### config.mk
export PLATFORM = ihp-sg13g2
export DESIGN_NAME = muldiv_hazard_unit
export DESIGN_NICKNAME = d
export VERILOG_FILES = /design/src/rtl/muldiv_hazard_unit.sv
export SDC_FILE = /design/constraint.sdc
export NUM_CORES = 1
export LEC_CHECK = 0
export BUFFER_PORTS_ARGS = -buffer_cell sg13g2_buf_4
export CAP_MARGIN = 10
export CORE_MARGIN = 35
export CORE_UTILIZATION = 30
export CTS_CLUSTER_DIAMETER = 30
export DETAILED_ROUTE_END_ITERATION = 10
export SETUP_SLACK_MARGIN = 0.3
export SLEW_MARGIN = 0
export SYNTH_ARGS = -nofsm -noshare
export SYNTH_HDL_FRONTEND = slang
export SYNTH_SLANG_ARGS = --single-unit
### constraint.sdc
create_clock -name CLK -period 1 [get_ports CLK]
set_clock_uncertainty 0.1 [all_clocks]
set_input_delay 0.05 -clock CLK [delete_from_list [all_inputs] [get_ports CLK]]
set_output_delay 0.05 -clock CLK [all_outputs]
set_load 0.1 [all_outputs]
### src/rtl/muldiv_hazard_unit.sv
// Hazard detection for load-use and multi-cycle RV32M occupancy; drives stall_pipeline.
// Optional macro DIV_EARLY_OUT_EN: divide by zero completes after a single stall cycle.
module muldiv_hazard_unit #(
    parameter int unsigned MUL_CYCLES = 2,
    parameter int unsigned DIV_CYCLES = 32
) (
    input  logic       CLK,
    input  logic       RESETn,
    input  logic [4:0] id_rs1,
    input  logic [4:0] id_rs2,
    input  logic       id_rs1_used,
    input  logic       id_rs2_used,
    input  logic [4:0] ex_rd,
    input  logic       ex_mem_read,
    input  logic       ex_muldiv_valid,
    input  logic [2:0] ex_muldiv_funct3,
    input  logic       ex_div_by_zero,
    output logic       stall_pipeline,
    output logic       load_use_hazard,
    output logic       mdu_busy,
    output logic       mdu_done,
    output logic [4:0] mdu_rd
);

    typedef enum logic [1:0] {
        IDLE     = 2'd0,
        BUSY     = 2'd1,
        COMPLETE = 2'd2
    } state_t;

    state_t     state, state_next;
    logic [7:0] counter, counter_next;
    logic       busy_next, done_next;
    logic [4:0] rd_next;
    logic       start;
    logic       early_out;
    logic [7:0] n_cycles;
    logic       unused_inputs;

`ifdef DIV_EARLY_OUT_EN
    always_comb begin
        early_out     = ex_muldiv_funct3[2] & ex_div_by_zero;
        unused_inputs = ^ex_muldiv_funct3[1:0];
    end
`else
    always_comb begin
        early_out     = 1'b0;
        unused_inputs = ^{ex_muldiv_funct3[1:0], ex_div_by_zero};
    end
`endif

    always_ff @(posedge CLK or negedge RESETn) begin
        if (!RESETn) begin
            state    <= IDLE;
            counter  <= '0;
            mdu_busy <= 1'b0;
            mdu_done <= 1'b0;
            mdu_rd   <= '0;
        end else begin
            state    <= state_next;
            counter  <= counter_next;
            mdu_busy <= busy_next;
            mdu_done <= done_next;
            mdu_rd   <= rd_next;
        end
    end

    // Busy/done are registered copies of the next state, so they track BUSY/COMPLETE exactly.
    always_comb begin
        state_next   = state;
        counter_next = counter;
        busy_next    = mdu_busy;
        done_next    = 1'b0;
        rd_next      = mdu_rd;
        n_cycles     = ex_muldiv_funct3[2] ? DIV_CYCLES[7:0] : MUL_CYCLES[7:0];
        unique case (state)
            IDLE: begin
                if (start) begin
                    rd_next = ex_rd;
                    if ((n_cycles == 8'd1) || early_out) begin
                        state_next = COMPLETE;
                        done_next  = 1'b1;
                    end else begin
                        counter_next = n_cycles - 8'd1;
                        busy_next    = 1'b1;
                        state_next   = BUSY;
                    end
                end
            end
            BUSY: begin
                counter_next = counter - 8'd1;
                if (counter == 8'd1) begin
                    state_next = COMPLETE;
                    busy_next  = 1'b0;
                    done_next  = 1'b1;
                end
            end
            COMPLETE: begin
                state_next = IDLE;
            end
            default: begin
                state_next = IDLE;
            end
        endcase
    end

    always_comb begin
        start           = (state == IDLE) & ex_muldiv_valid;
        load_use_hazard = ex_mem_read & (ex_rd != 5'd0) &
                          ((id_rs1_used & (id_rs1 == ex_rd)) |
                           (id_rs2_used & (id_rs2 == ex_rd)));
        stall_pipeline  = start | (state == BUSY) | (load_use_hazard & (state == IDLE));
    end

endmodule

== Yosys cells after proc, flatten, opt, wreduce, memory -nomap -nowiden ==
Cells that the tools add are included.

* Bits in registers: 17
* Bits in latches: 0
* RAM bits: 0
* ROM bits: 0
* Word-level logic and storage cells: 47
* Memories: 0

* Add/subtract/negate cells: 2
* Multiply operators: 0
* Divide/modulo/power cells: 0
* Magnitude comparators: 0
* Eq/ne operators: 8
* Shifts and indexed selects: 0
* Multiplexer cells: 16
* Bitwise gates (word level): 9
* Reduce and logical (&&, ||, !) cells: 7

{| class="wikitable"
|+ Operator list
! cell !! count
|-
| two-way mux 8 bit || 2
|-
| case mux 8 bit (2 select lines) || 1
|-
| equality test 5 bit || 2
|-
| equality test 8 x 1 -> 1 bit, second input constant || 1
|-
| subtractor 8 x 1 -> 8 bit, second input constant || 1
|-
| subtractor 6 x 1 -> 7 bit, second input constant || 1
|-
| bitwise AND 1 bit || 6
|-
| equality test 6 x 1 -> 1 bit, second input constant || 1
|-
| two-way mux 1 bit || 6
|-
| two-way mux 2 bit || 3
|-
| two-way mux 6 bit || 1
|-
| != test 2 bit, second input constant || 3
|-
| nonzero test 5 bit || 1
|-
| case mux 1 bit (2 select lines) || 2
|-
| case mux 2 bit (2 select lines) || 1
|-
| AND reduction 2 bit || 2
|-
| AND reduction 4 bit || 1
|-
| bitwise OR 1 bit || 3
|-
| AND reduction 3 bit || 1
|-
| equality test 2 x 1 -> 1 bit, second input constant || 1
|-
| zero test 2 bit || 1
|-
| nonzero test 2 bit || 1
|}

== Depth between registers and ports, before layout ==
Gate-level depths: netlist of the first run.

* Word-level depth: 6
* Gate-level depth with buffers: 5
* Gate-level depth less buffers: 4

== Least setup slack after synthesis of the first run ==
No wires, ideal clock.

* Path kind: in2out
* Start point: in id_rs2[4]
* End point: out stall_pipeline
* Arrival: 1,163 ps
* Data required time: 850 ps
* Slack: -313 ps
* Stages on the path: 4
* Buffers on the path: 0
* Cells stage by stage: xor2_1 -> nor4_1 -> a22oi_1 -> o21ai_1

* Cells in the longest elaborated chain, start to end: 6

{| class="wikitable"
|+ Ends and longest elaborated chain
! element !! RTL line !! source
|-
| from (decl) || 10 || <nowiki>input logic [4:0] id_rs2,</nowiki>
|-
| equality test 5 bit || 111 || <nowiki>(id_rs2_used & (id_rs2 == ex_rd)));</nowiki>
|-
| bitwise AND 1 bit || 111 ||
|-
| bitwise OR 1 bit || 110 || <nowiki>((id_rs1_used & (id_rs1 == ex_rd)) |</nowiki>
|-
| bitwise AND 1 bit || 109 || <nowiki>load_use_hazard = ex_mem_read & (ex_rd != 5'd0) &</nowiki>
|-
| bitwise AND 1 bit || 112 || <nowiki>stall_pipeline = start | (state == BUSY) | (load_use_hazard & (state == IDLE));</nowiki>
|-
| bitwise OR 1 bit || 112 ||
|-
| to (decl) || 18 || <nowiki>output logic stall_pipeline,</nowiki>
|}

Every way passes these cells.

== Worst setup path after layout of the first run ==
* Start point: reg counter[2]
* End point: reg state[0]

* Cells in the longest elaborated chain, start to end: 3

{| class="wikitable"
|+ Ends and longest elaborated chain
! element !! RTL line !! source
|-
| from (decl) || 32 || <nowiki>logic [7:0] counter, counter_next;</nowiki>
|-
| from (signal assigned) || 61 || <nowiki>counter <= counter_next;</nowiki>
|-
| equality test 8 x 1 -> 1 bit || 92 || <nowiki>if (counter == 8'd1) begin</nowiki>
|-
| != test 2 bit (no line) || n/a ||
|-
| AND reduction 2 bit (no line) || n/a ||
|-
| to (signal assigned) || 60 || <nowiki>state <= state_next;</nowiki>
|-
| to (decl) || 31 || <nowiki>state_t state, state_next;</nowiki>
|}

Every way passes these cells.
A chain may end at the register's enable or synchronous reset.

==> run_results.csv, run 1 <==
group,metric,value,unit
die,dieArea,21000,µm²
global_routing,grt_first_pass_wirelength,6390,µm
flow_run,maxCapViolCount,0,
worst_setup_path,worstReg2RegStart,"counter[2]",
place,dpl_cell_area,2250,µm²
worst_setup_path,crit_cells,5,
cts,clk_pin_slew,40,ps
cells_and_area,insertedDiodeCount,0,
worst_setup_path,endpoint_kind,"register",
place,place_ws,4.51,ps
timing,layout_setup_ws,26.0,ps
cts,cts_htree_levels,2,
logic_synthesis,ys_ff_latch,17,
die,initial_core_util,0.313,
power_and_ir_drop,p_per_area,512,nW/µm²
timing,holdWs,9.21,ps
timing,max-slew-margin-rel,0.910,
cells_and_area,final_common_cell,"buf_4",
timing,setup_viol,0,
worst_setup_path,crit_fanout,4,
timing,worst_pin_slew,225,ps
logic_synthesis,netlist_area,1690,µm²
timing,drv_slew,0,
timing,period_share,0.974,
die,io_pins,34,
timing,fmax,1030,MHz
place,io_buffers,30,
detailed_routing,dr.first_iter.drc_count,38,
timing,rsz0062_at_grt,"true",
logic_synthesis,yosys_warnings,1,
detailed_routing,drt_wl_total,4600,µm
detailed_routing,drc_errors,0,
cells_and_area,nets,186,
detailed_routing,antenna_left,0,
cts,clk_latency,180,ps
worst_setup_path,worst-path-buf-inv,1,
worst_setup_path,rr_endpoint,"state[0]",
worst_setup_path,path_cells,"or3_1, or3_2, buf_8, nor3_2, o21ai_1",
cells_and_area,mostFrequentLayoutCells,"buf_4 (21), buf_8 (17), buf_1 (17)",
worst_setup_path,startpoint,"counter[2]",
power_and_ir_drop,finalPower,1.47,mW
logic_synthesis,synthesis.nets,119,
logic_synthesis,netlist_instances,94,
timing,hold_viol,0,
worst_setup_path,required,970,ps
place,place.gp.congestion,0.564,
detailed_routing,routedWlPerCell,28.4,µm
worst_setup_path,crit_end,"state[0]",
cts,clockBufferDepth,2,
worst_setup_path,start_kind,"register",
logic_synthesis,yosysSeqAreaShare,0.494,
worst_setup_path,critical_path_class,"register to register",
worst_setup_path,r2r_cells,5,
cts,clockRootBuffer,"buf_4",
worst_setup_path,reg2reg_slack,30,ps
logic_synthesis,ys_types,25,
logic_synthesis,syn_avg_cell_area,17.9,µm²
outcome,status,"complete, no violations",
cells_and_area,drive_gt1_frac,0.438,
timing,period_minus_slack,974,ps
worst_setup_path,crit_family,"simple AND/OR/NAND/NOR gates",
timing,drv_fanout,0,
power_and_ir_drop,power_leakage,189,nW
cts,cts_buffers,5,
cts,cts_tree,"built",
die,die_w,145,µm
worst_setup_path,arrival,950,ps
global_routing,antenna_found_initial,0,
detailed_routing,viasPerCell,5.68,
detailed_routing,drt_pass1_iterations,4,
cells_and_area,layout.cells.non_filler,162,
cells_and_area,stdcell_area,2860,µm²
die,rows,19,
place,place_hpwl,3360,µm
die,die_height,145,µm
global_routing,grt_start_max_net_pins,9,
hold_path,hold_class,"primary input to register",
power_and_ir_drop,peakVddDrop,3.78,mV
worst_setup_path,slowest_delay,200,ps
die,core,5380,µm²
detailed_routing,vias,920,
global_routing,grt_util_all_layers,0.0276,
worst_setup_path,crit_path_top_delay_cell,"or3_2",
global_routing,grt_pass1_vias,913,
cells_and_area,area_delta_synth_final,69.9,%
die,n_tap_cell,0,
place,dp_cells,135,
global_routing,gr-total-overflow,0,
cts,cts_sinks,17,
flip-flops by register name (all words and copies together) (netlist names):
signal,flops
counter,8
mdu_rd,5
state,2
mdu_busy,1
mdu_done,1
routing by layer:
metal / vias up / wire (µm) / GRT usage
Metal2: 428 / 2220 / 0.0571
Metal4: 0 / 51 / 0
Metal5: - / 0 / 0
Metal3: 14 / 2330 / 0.0533
Metal1: 478 / - / -
power by group:
group	switching (mW)	internal [mW]
logic	0.0877	0.120
registers	0.00542	0.896
clock network	0.165	0.192
total	0.258	1.21
worst min-delay path, delay by kind of cell:
| family | cells | cell delay [ps] |
|---|---|---|
| simple gates | 2 | 140 |
| buf+inv | 1 | 60 |
metrics by stage:
step,util,TNS (ps)
floorplan,-,-482
global placement,0.418,0
detailed placement,0.418,0
CTS,0.502,0
global route,0.532,-55.8
finish,0.532,0
synth_stat cells:
cell	instances	area [µm²]
a21o_1	1	12.7
mux2_1	5	90.7
or3_2	4	58.1
or4_1	1	14.5
nand3_1	6	54.4
nor2_1	2	14.5
and2_1	3	27.2
nor4_2	1	21.8
or2_1	3	27.2
a22oi_1	2	21.7
inv_1	5	27.2
nor4_1	5	54.4
or3_1	1	12.7
xnor2_1	2	29.0
nand2b_2	1	14.5
a21oi_1	2	18.1
o21ai_1	11	99.8
xor2_1	8	116
nor3_1	2	18.1
nand2_1	2	14.5
buf_8	1	23.6
dfrbpq_1	17	833
buf_2	1	9.07
nor2b_1	3	27.2
nand2b_1	5	45.4
repair_timing:
item / 4_1_cts / 5_1_grt
endpoints found under the hold margin: 7 / 0
gates resized for setup: 24 / 12
endpoints found under the setup margin: 24 / 21
pin swaps: 16 / 9
hold buffers: 6 / 0
setup buffers: 9 / 4
worst min path at each step:
stage,from,endpoint,slack (ps),cells after the start
after floorplan,RESETn,counter[2],50,0
after global placement,RESETn,counter[1],130,1
after detailed placement,RESETn,counter[1],130,1
after CTS,ex_muldiv_funct3[2],counter[3],0.6,3
after global routing,ex_muldiv_funct3[2],counter[3],20,3
final,ex_muldiv_funct3[2],counter[3],9,3
kinds of logic after synthesis:
family / Yosys count / share of synthesized area
flops: 17 / 0.494
xor+xnor: 10 / 0.0861
simple gates: 39 / 0.240
buf+inv: 7 / 0.0355
mux: 5 / 0.0538
compound gates: 16 / 0.0904
cell type report:
class / count / area [µm²]
fill: 284 / 2510
clock inverter: 3 / 16.3
sequential: 17 / 851
timing repair buffer: 62 / 1020
clock buffer: 5 / 72.6
inverter: 5 / 27.2
multi-input combinational: 70 / 878
Power figures use the tool's default switching activity.
==> run 2: changes to the inputs <==
--- a/config.mk
+++ b/config.mk
@@ -7,11 +7,13 @@
 export LEC_CHECK = 0
 export BUFFER_PORTS_ARGS = -buffer_cell sg13g2_buf_4
 export CAP_MARGIN = 10
+export CORE_ASPECT_RATIO = 1.2
 export CORE_MARGIN = 35
 export CORE_UTILIZATION = 30
 export CTS_CLUSTER_DIAMETER = 30
 export DETAILED_ROUTE_END_ITERATION = 10
 export SETUP_SLACK_MARGIN = 0.3
+export SKIP_LAST_GASP = 1
 export SLEW_MARGIN = 0
 export SYNTH_ARGS = -nofsm -noshare
 export SYNTH_HDL_FRONTEND = slang
==> run_results.csv, run 2 (synthesis gave the netlist of run 1 again) <==
group,metric,value,unit
timing,hold_viol,0,
die,n_tap_cell,0,
global_routing,antenna_found_initial,0,
worst_setup_path,critical_path_class,"register to register",
worst_setup_path,arrival,970,ps
die,die_w,138,µm
power_and_ir_drop,p_per_area,530,nW/µm²
timing,period_share,1.01,
cts,clockRootBuffer,"buf_4",
cts,clk_latency,180,ps
die,rows,20,
detailed_routing,metal4_length,69,µm
cts,clk_pin_slew,40,ps
cells_and_area,drive_gt1_frac,0.448,
cells_and_area,insertedDiodeCount,0,
detailed_routing,routedWlPerCell,27.3,µm
timing,period_minus_slack,1010,ps
timing,holdWs,97.5,ps
place,place.gp.congestion,0.586,
cells_and_area,utilization,0.530,
detailed_routing,dr.first_iter.drc_count,27,
cts,cts_sinks,17,
flow_run,maxCapViolCount,0,
global_routing,grt_first_pass_wirelength,6650,µm
detailed_routing,viasPerCell,5.67,
detailed_routing,antenna_left,0,
timing,setup_viol,1,
place,io_buffers,30,
detailed_routing,drt_pass1_iterations,4,
cells_and_area,regMostFlops,"counter",
timing,layout_setup_ws,-6.65,ps
worst_setup_path,endpoint_kind,"register",
timing,max-slew-margin-rel,0.919,
cts,cts_buffers,5,
cells_and_area,nets,187,
die,core,5150,µm²
global_routing,grt_start_max_net_pins,8,
die,io_pins,34,
cts,cts_htree_levels,2,
die,initial_core_util,0.327,
timing,fin_tns_setup,-6.65,ps
worst_setup_path,crit_fanout,4,
cells_and_area,area_delta_synth_final,61.9,%
cells_and_area,mostFrequentLayoutCells,"buf_4 (28), buf_1 (14), buf_8 (12)",
detailed_routing,vias,925,
cells_and_area,largest_reg_flops,8,
hold_path,whs_path_depth,4,
cells_and_area,reg_top3,"counter (8), mdu_rd (5), state (2)",
detailed_routing,wl_metal3,2210,µm
global_routing,grt_pass1_vias,1022,
die,dieArea,21100,µm²
hold_path,hold_class,"primary input to register",
timing,drv_fanout,0,
die,die_height,152,µm
timing,fmax,993,MHz
worst_setup_path,start_kind,"register",
place,place_hpwl,3400,µm
cts,cts_tree,"built",
detailed_routing,metal2Wirelength,2160,µm
outcome,violations,"negative setup slack",
global_routing,gr-total-overflow,0,
power_and_ir_drop,power_leakage,177,nW
timing,worst_pin_slew,202,ps
cells_and_area,fill_cells,282,
worst_setup_path,r2r_cells,5,
power_and_ir_drop,peakVddDrop,8.85,mV
detailed_routing,drt_wl_total,4440,µm
timing,drv_slew,0,
outcome,status,"finished with violations",
timing,rsz0062_at_grt,"true",
cells_and_area,final_common_cell,"buf_4",
global_routing,grt_util_all_layers,0.0282,
cts,clockBufferDepth,2,
worst_setup_path,required,960,ps
detailed_routing,drc_errors,0,
worst_setup_path,reg2reg_slack,-7,ps
==> run 2: changes by cell type in the layout (fill, tap and decap cells not counted), moves of 3 or more <==
cell,before,now
buf_2,3,7
buf_4,21,28
buf_8,17,12
buf_1,17,14
buf_16,3,0
==> run 2: final cells by class <==
type	count	area, µm²	share of cell area
Clock inverter	3	16.3	0.00598
Sequential cell	17	849	0.311
Inverter	5	29.0	0.0106
Clock buffer	5	72.6	0.0266
Multi-Input combinational cell	70	865	0.317
Timing Repair Buffer	63	896	0.328
==> run 2: what timing repair did <==
action                                 4_1_cts  5_1_grt
endpoints found under the hold margin       13        0
pin swaps                                   16        3
resized for setup                           17       11
setup buffers                               14        0
setup endpoints to repair                   20       24
hold buffers                                 7        0
==> run 2: path summary, 6_finish.rpt <==
path                                startpoint         end
min in group asynchronous               RESETn    mdu_done
max                                 counter[3]    state[0]
min                        ex_muldiv_funct3[2]  counter[1]
max reg2reg                         counter[3]    state[0]
max in group asynchronous               RESETn    state[0]
min reg2reg                         counter[6]  counter[6]
==> run 2: per-layer routing <==
metal | global-route usage | part of all wire | up-vias
Metal5 | 0 | 0 | -
Metal1 | - | - | 484
Metal2 | 0.0610 | 0.49 | 424
Metal4 | 0 | 0.016 | 0
Metal3 | 0.0523 | 0.50 | 17
==> run 2: worst max-delay path, stage by stage, from the launching register on <==
cell      delay [ps]
dfrbpq_1         180
or3_1            160
or3_2            200
buf_8             90
nor3_2            80
o21ai_1           70
==> run 2: metrics by stage <==
step                instance area [µm²]  std cells  power [mW]  setup slack [ps]
finish                             2730        163        1.45             -6.65
global placement                   2240        134        1.06              19.2
floorplan                          1760         94       0.979              -308
CTS                                2670        163        1.44             -11.8
detailed placement                 2240        134        1.06             -28.8
global route                       2730        163        1.49             -49.0
==> run 2: power breakdown <==
group	switching [mW]	total, mW	internal [mW]
clock	0.167	0.360	0.193
combinational	0.0829	0.185	0.102
sequential	0.00499	0.901	0.896
==> run 3: changes to the inputs <==
--- a/config.mk
+++ b/config.mk
@@ -7,11 +7,11 @@
 export LEC_CHECK = 0
 export BUFFER_PORTS_ARGS = -buffer_cell sg13g2_buf_4
 export CAP_MARGIN = 10
-export CORE_ASPECT_RATIO = 1.2
-export CORE_MARGIN = 35
-export CORE_UTILIZATION = 30
+export CORE_AREA = 35 35 98 101
 export CTS_CLUSTER_DIAMETER = 30
 export DETAILED_ROUTE_END_ITERATION = 10
+export DIE_AREA = 0 0 133 136
+export PLACE_DENSITY = 0.73
 export SETUP_SLACK_MARGIN = 0.3
 export SKIP_LAST_GASP = 1
 export SLEW_MARGIN = 0
==> run_results.csv, run 3 (synthesis gave the netlist of run 1 again) <==
group,metric,value,unit
cells_and_area,stdcell_area,2850,µm²
hold_path,hold_class,"primary input to register",
die,n_tap_cell,0,
cts,cts_htree_levels,2,
place,io_buffers,30,
worst_setup_path,start_kind,"primary input",
flow_run,maxCapViolCount,0,
global_routing,grt_first_pass_wirelength,6790,µm
timing,period_minus_slack,1020,ps
global_routing,grt_util_all_layers,0.0354,
cells_and_area,largest_reg_flops,8,
worst_setup_path,startpoint,"ex_rd[3]",
power_and_ir_drop,peakVddDrop,3.36,mV
place,dpl_cell_area,2240,µm²
cells_and_area,fill_cells,148,
cells_and_area,layout.cells.non_filler,167,
global_routing,gr-total-overflow,0,
timing,setup_viol,1,
timing,rsz0062_at_grt,"true",
die,die_height,136,µm
outcome,status,"finished with violations",
timing,period_share,1.02,
timing,fin_tns_setup,-20.5,ps
worst_setup_path,required,850,ps
power_and_ir_drop,finalPower,1.40,mW
worst_setup_path,worstReg2RegStart,"counter[4]",
worst_setup_path,reg2reg_slack,10,ps
detailed_routing,vias,962,
cells_and_area,insertedDiodeCount,0,
die,dieArea,18100,µm²
global_routing,antenna_found_initial,0,
die,rows,16,
outcome,violations,"negative setup slack",
timing,layout_setup_ws,-20.5,ps
worst_setup_path,arrival,870,ps
cells_and_area,drive_gt1_frac,0.437,
place,dp_cells,133,
detailed_routing,drc_errors,0,
detailed_routing,antenna_left,0,
worst_setup_path,crit_end,"stall_pipeline",
cts,clockRootBuffer,"buf_2",
timing,max-slew-margin-rel,0.912,
worst_setup_path,critical_path_class,"primary input to output pin",
cts,cts_tree,"built",
power_and_ir_drop,power_leakage,93.8,nW
place,place_hpwl,3250,µm
cts,clockBufferDepth,2,
worst_setup_path,crit_fanout,4,
die,initial_core_util,0.443,
power_and_ir_drop,p_per_area,490,nW/µm²
cells_and_area,final_common_cell,"buf_1",
global_routing,grt_pass1_vias,990,
die,die_w,133,µm
timing,holdWs,57.4,ps
worst_setup_path,r2r_cells,4,
timing,fmax,980,MHz
cts,clk_pin_slew,50,ps
detailed_routing,viasPerCell,5.76,
timing,drv_slew,0,
detailed_routing,dr.first_iter.drc_count,46,
die,io_pins,34,
cells_and_area,mostFrequentLayoutCells,"buf_1 (22), buf_4 (17), buf_8 (14)",
detailed_routing,drt_pass1_iterations,4,
cells_and_area,area_delta_synth_final,69.2,%
detailed_routing,drt_wl_total,5010,µm
worst_setup_path,rr_endpoint,"counter[7]",
hold_path,whs_path_depth,4,
timing,hold_viol,0,
timing,worst_pin_slew,220,ps
cells_and_area,reg_top3,"counter (8), mdu_rd (5), state (2)",
global_routing,grt_start_max_net_pins,9,
cells_and_area,regMostFlops,"counter",
place,place.gp.congestion,0.572,
cells_and_area,nets,191,
cts,cts_sinks,17,
die,core,3800,µm²
cts,clk_latency,210,ps
timing,drv_fanout,0,
cts,cts_buffers,5,
worst_setup_path,endpoint_kind,"output pin",
detailed_routing,routedWlPerCell,30.0,µm
run 3: area by class of cell:
type | instances | area, µm² | share of cell area
Sequential cell | 17 | 853 | 0.299
Timing Repair Buffer | 67 | 1020 | 0.359
Inverter | 5 | 27.2 | 0.00954
Clock buffer | 5 | 45.4 | 0.0159
Clock inverter | 3 | 16.3 | 0.00573
Multi-Input combinational cell | 70 | 887 | 0.311
run 3: power by group:
group	internal, mW	switching [mW]	total, mW
combinational	0.123	0.0940	0.217
sequential	0.891	0.00625	0.898
clock	0.109	0.175	0.284
total	1.12	0.276	1.40
run 3: metal layers:
metal,part of all wire,routed length [µm],GRT usage,up-vias
Metal1,-,-,-,491
Metal2,0.48,2430,0.0766,465
Metal3,0.50,2510,0.0661,6
Metal4,0.015,76,0,0
Metal5,0,0,0,-
run 3: worst min-delay path by stage:
stage / startpoint / endpoint / slack (ps)
global placement: RESETn / counter[1] / 130
finish: ex_muldiv_funct3[2] / counter[1] / 60
global route: ex_muldiv_funct3[2] / counter[1] / 70
CTS: ex_muldiv_funct3[2] / counter[1] / 30
floorplan: RESETn / counter[2] / 50
detailed placement: RESETn / counter[1] / 130
run 3: stage by stage:
step	util	worst slack [ps]
3_3_place_gp	0.590	23.5
4_1_cts	0.720	8.14
2_1_floorplan	-	-308
5_1_grt	0.750	-63.3
6_report	0.750	-20.5
3_5_place_dp	0.590	-6.26
run 3: worst max-delay path, cell delays in order:
cell and delay, ps:
buf_16 60, xor2_1 110, nor4_2 180, a22oi_1 150, o21ai_1 160, buf_8 150
run 3: repair_timing:
action                     in CTS  in global routing
hold endpoints to repair        9                  0
setup buffers                  15                  4
pin swaps                      13                  6
gates resized for setup        24                 11
hold buffers                    7                  0
setup endpoints to repair      26                 26
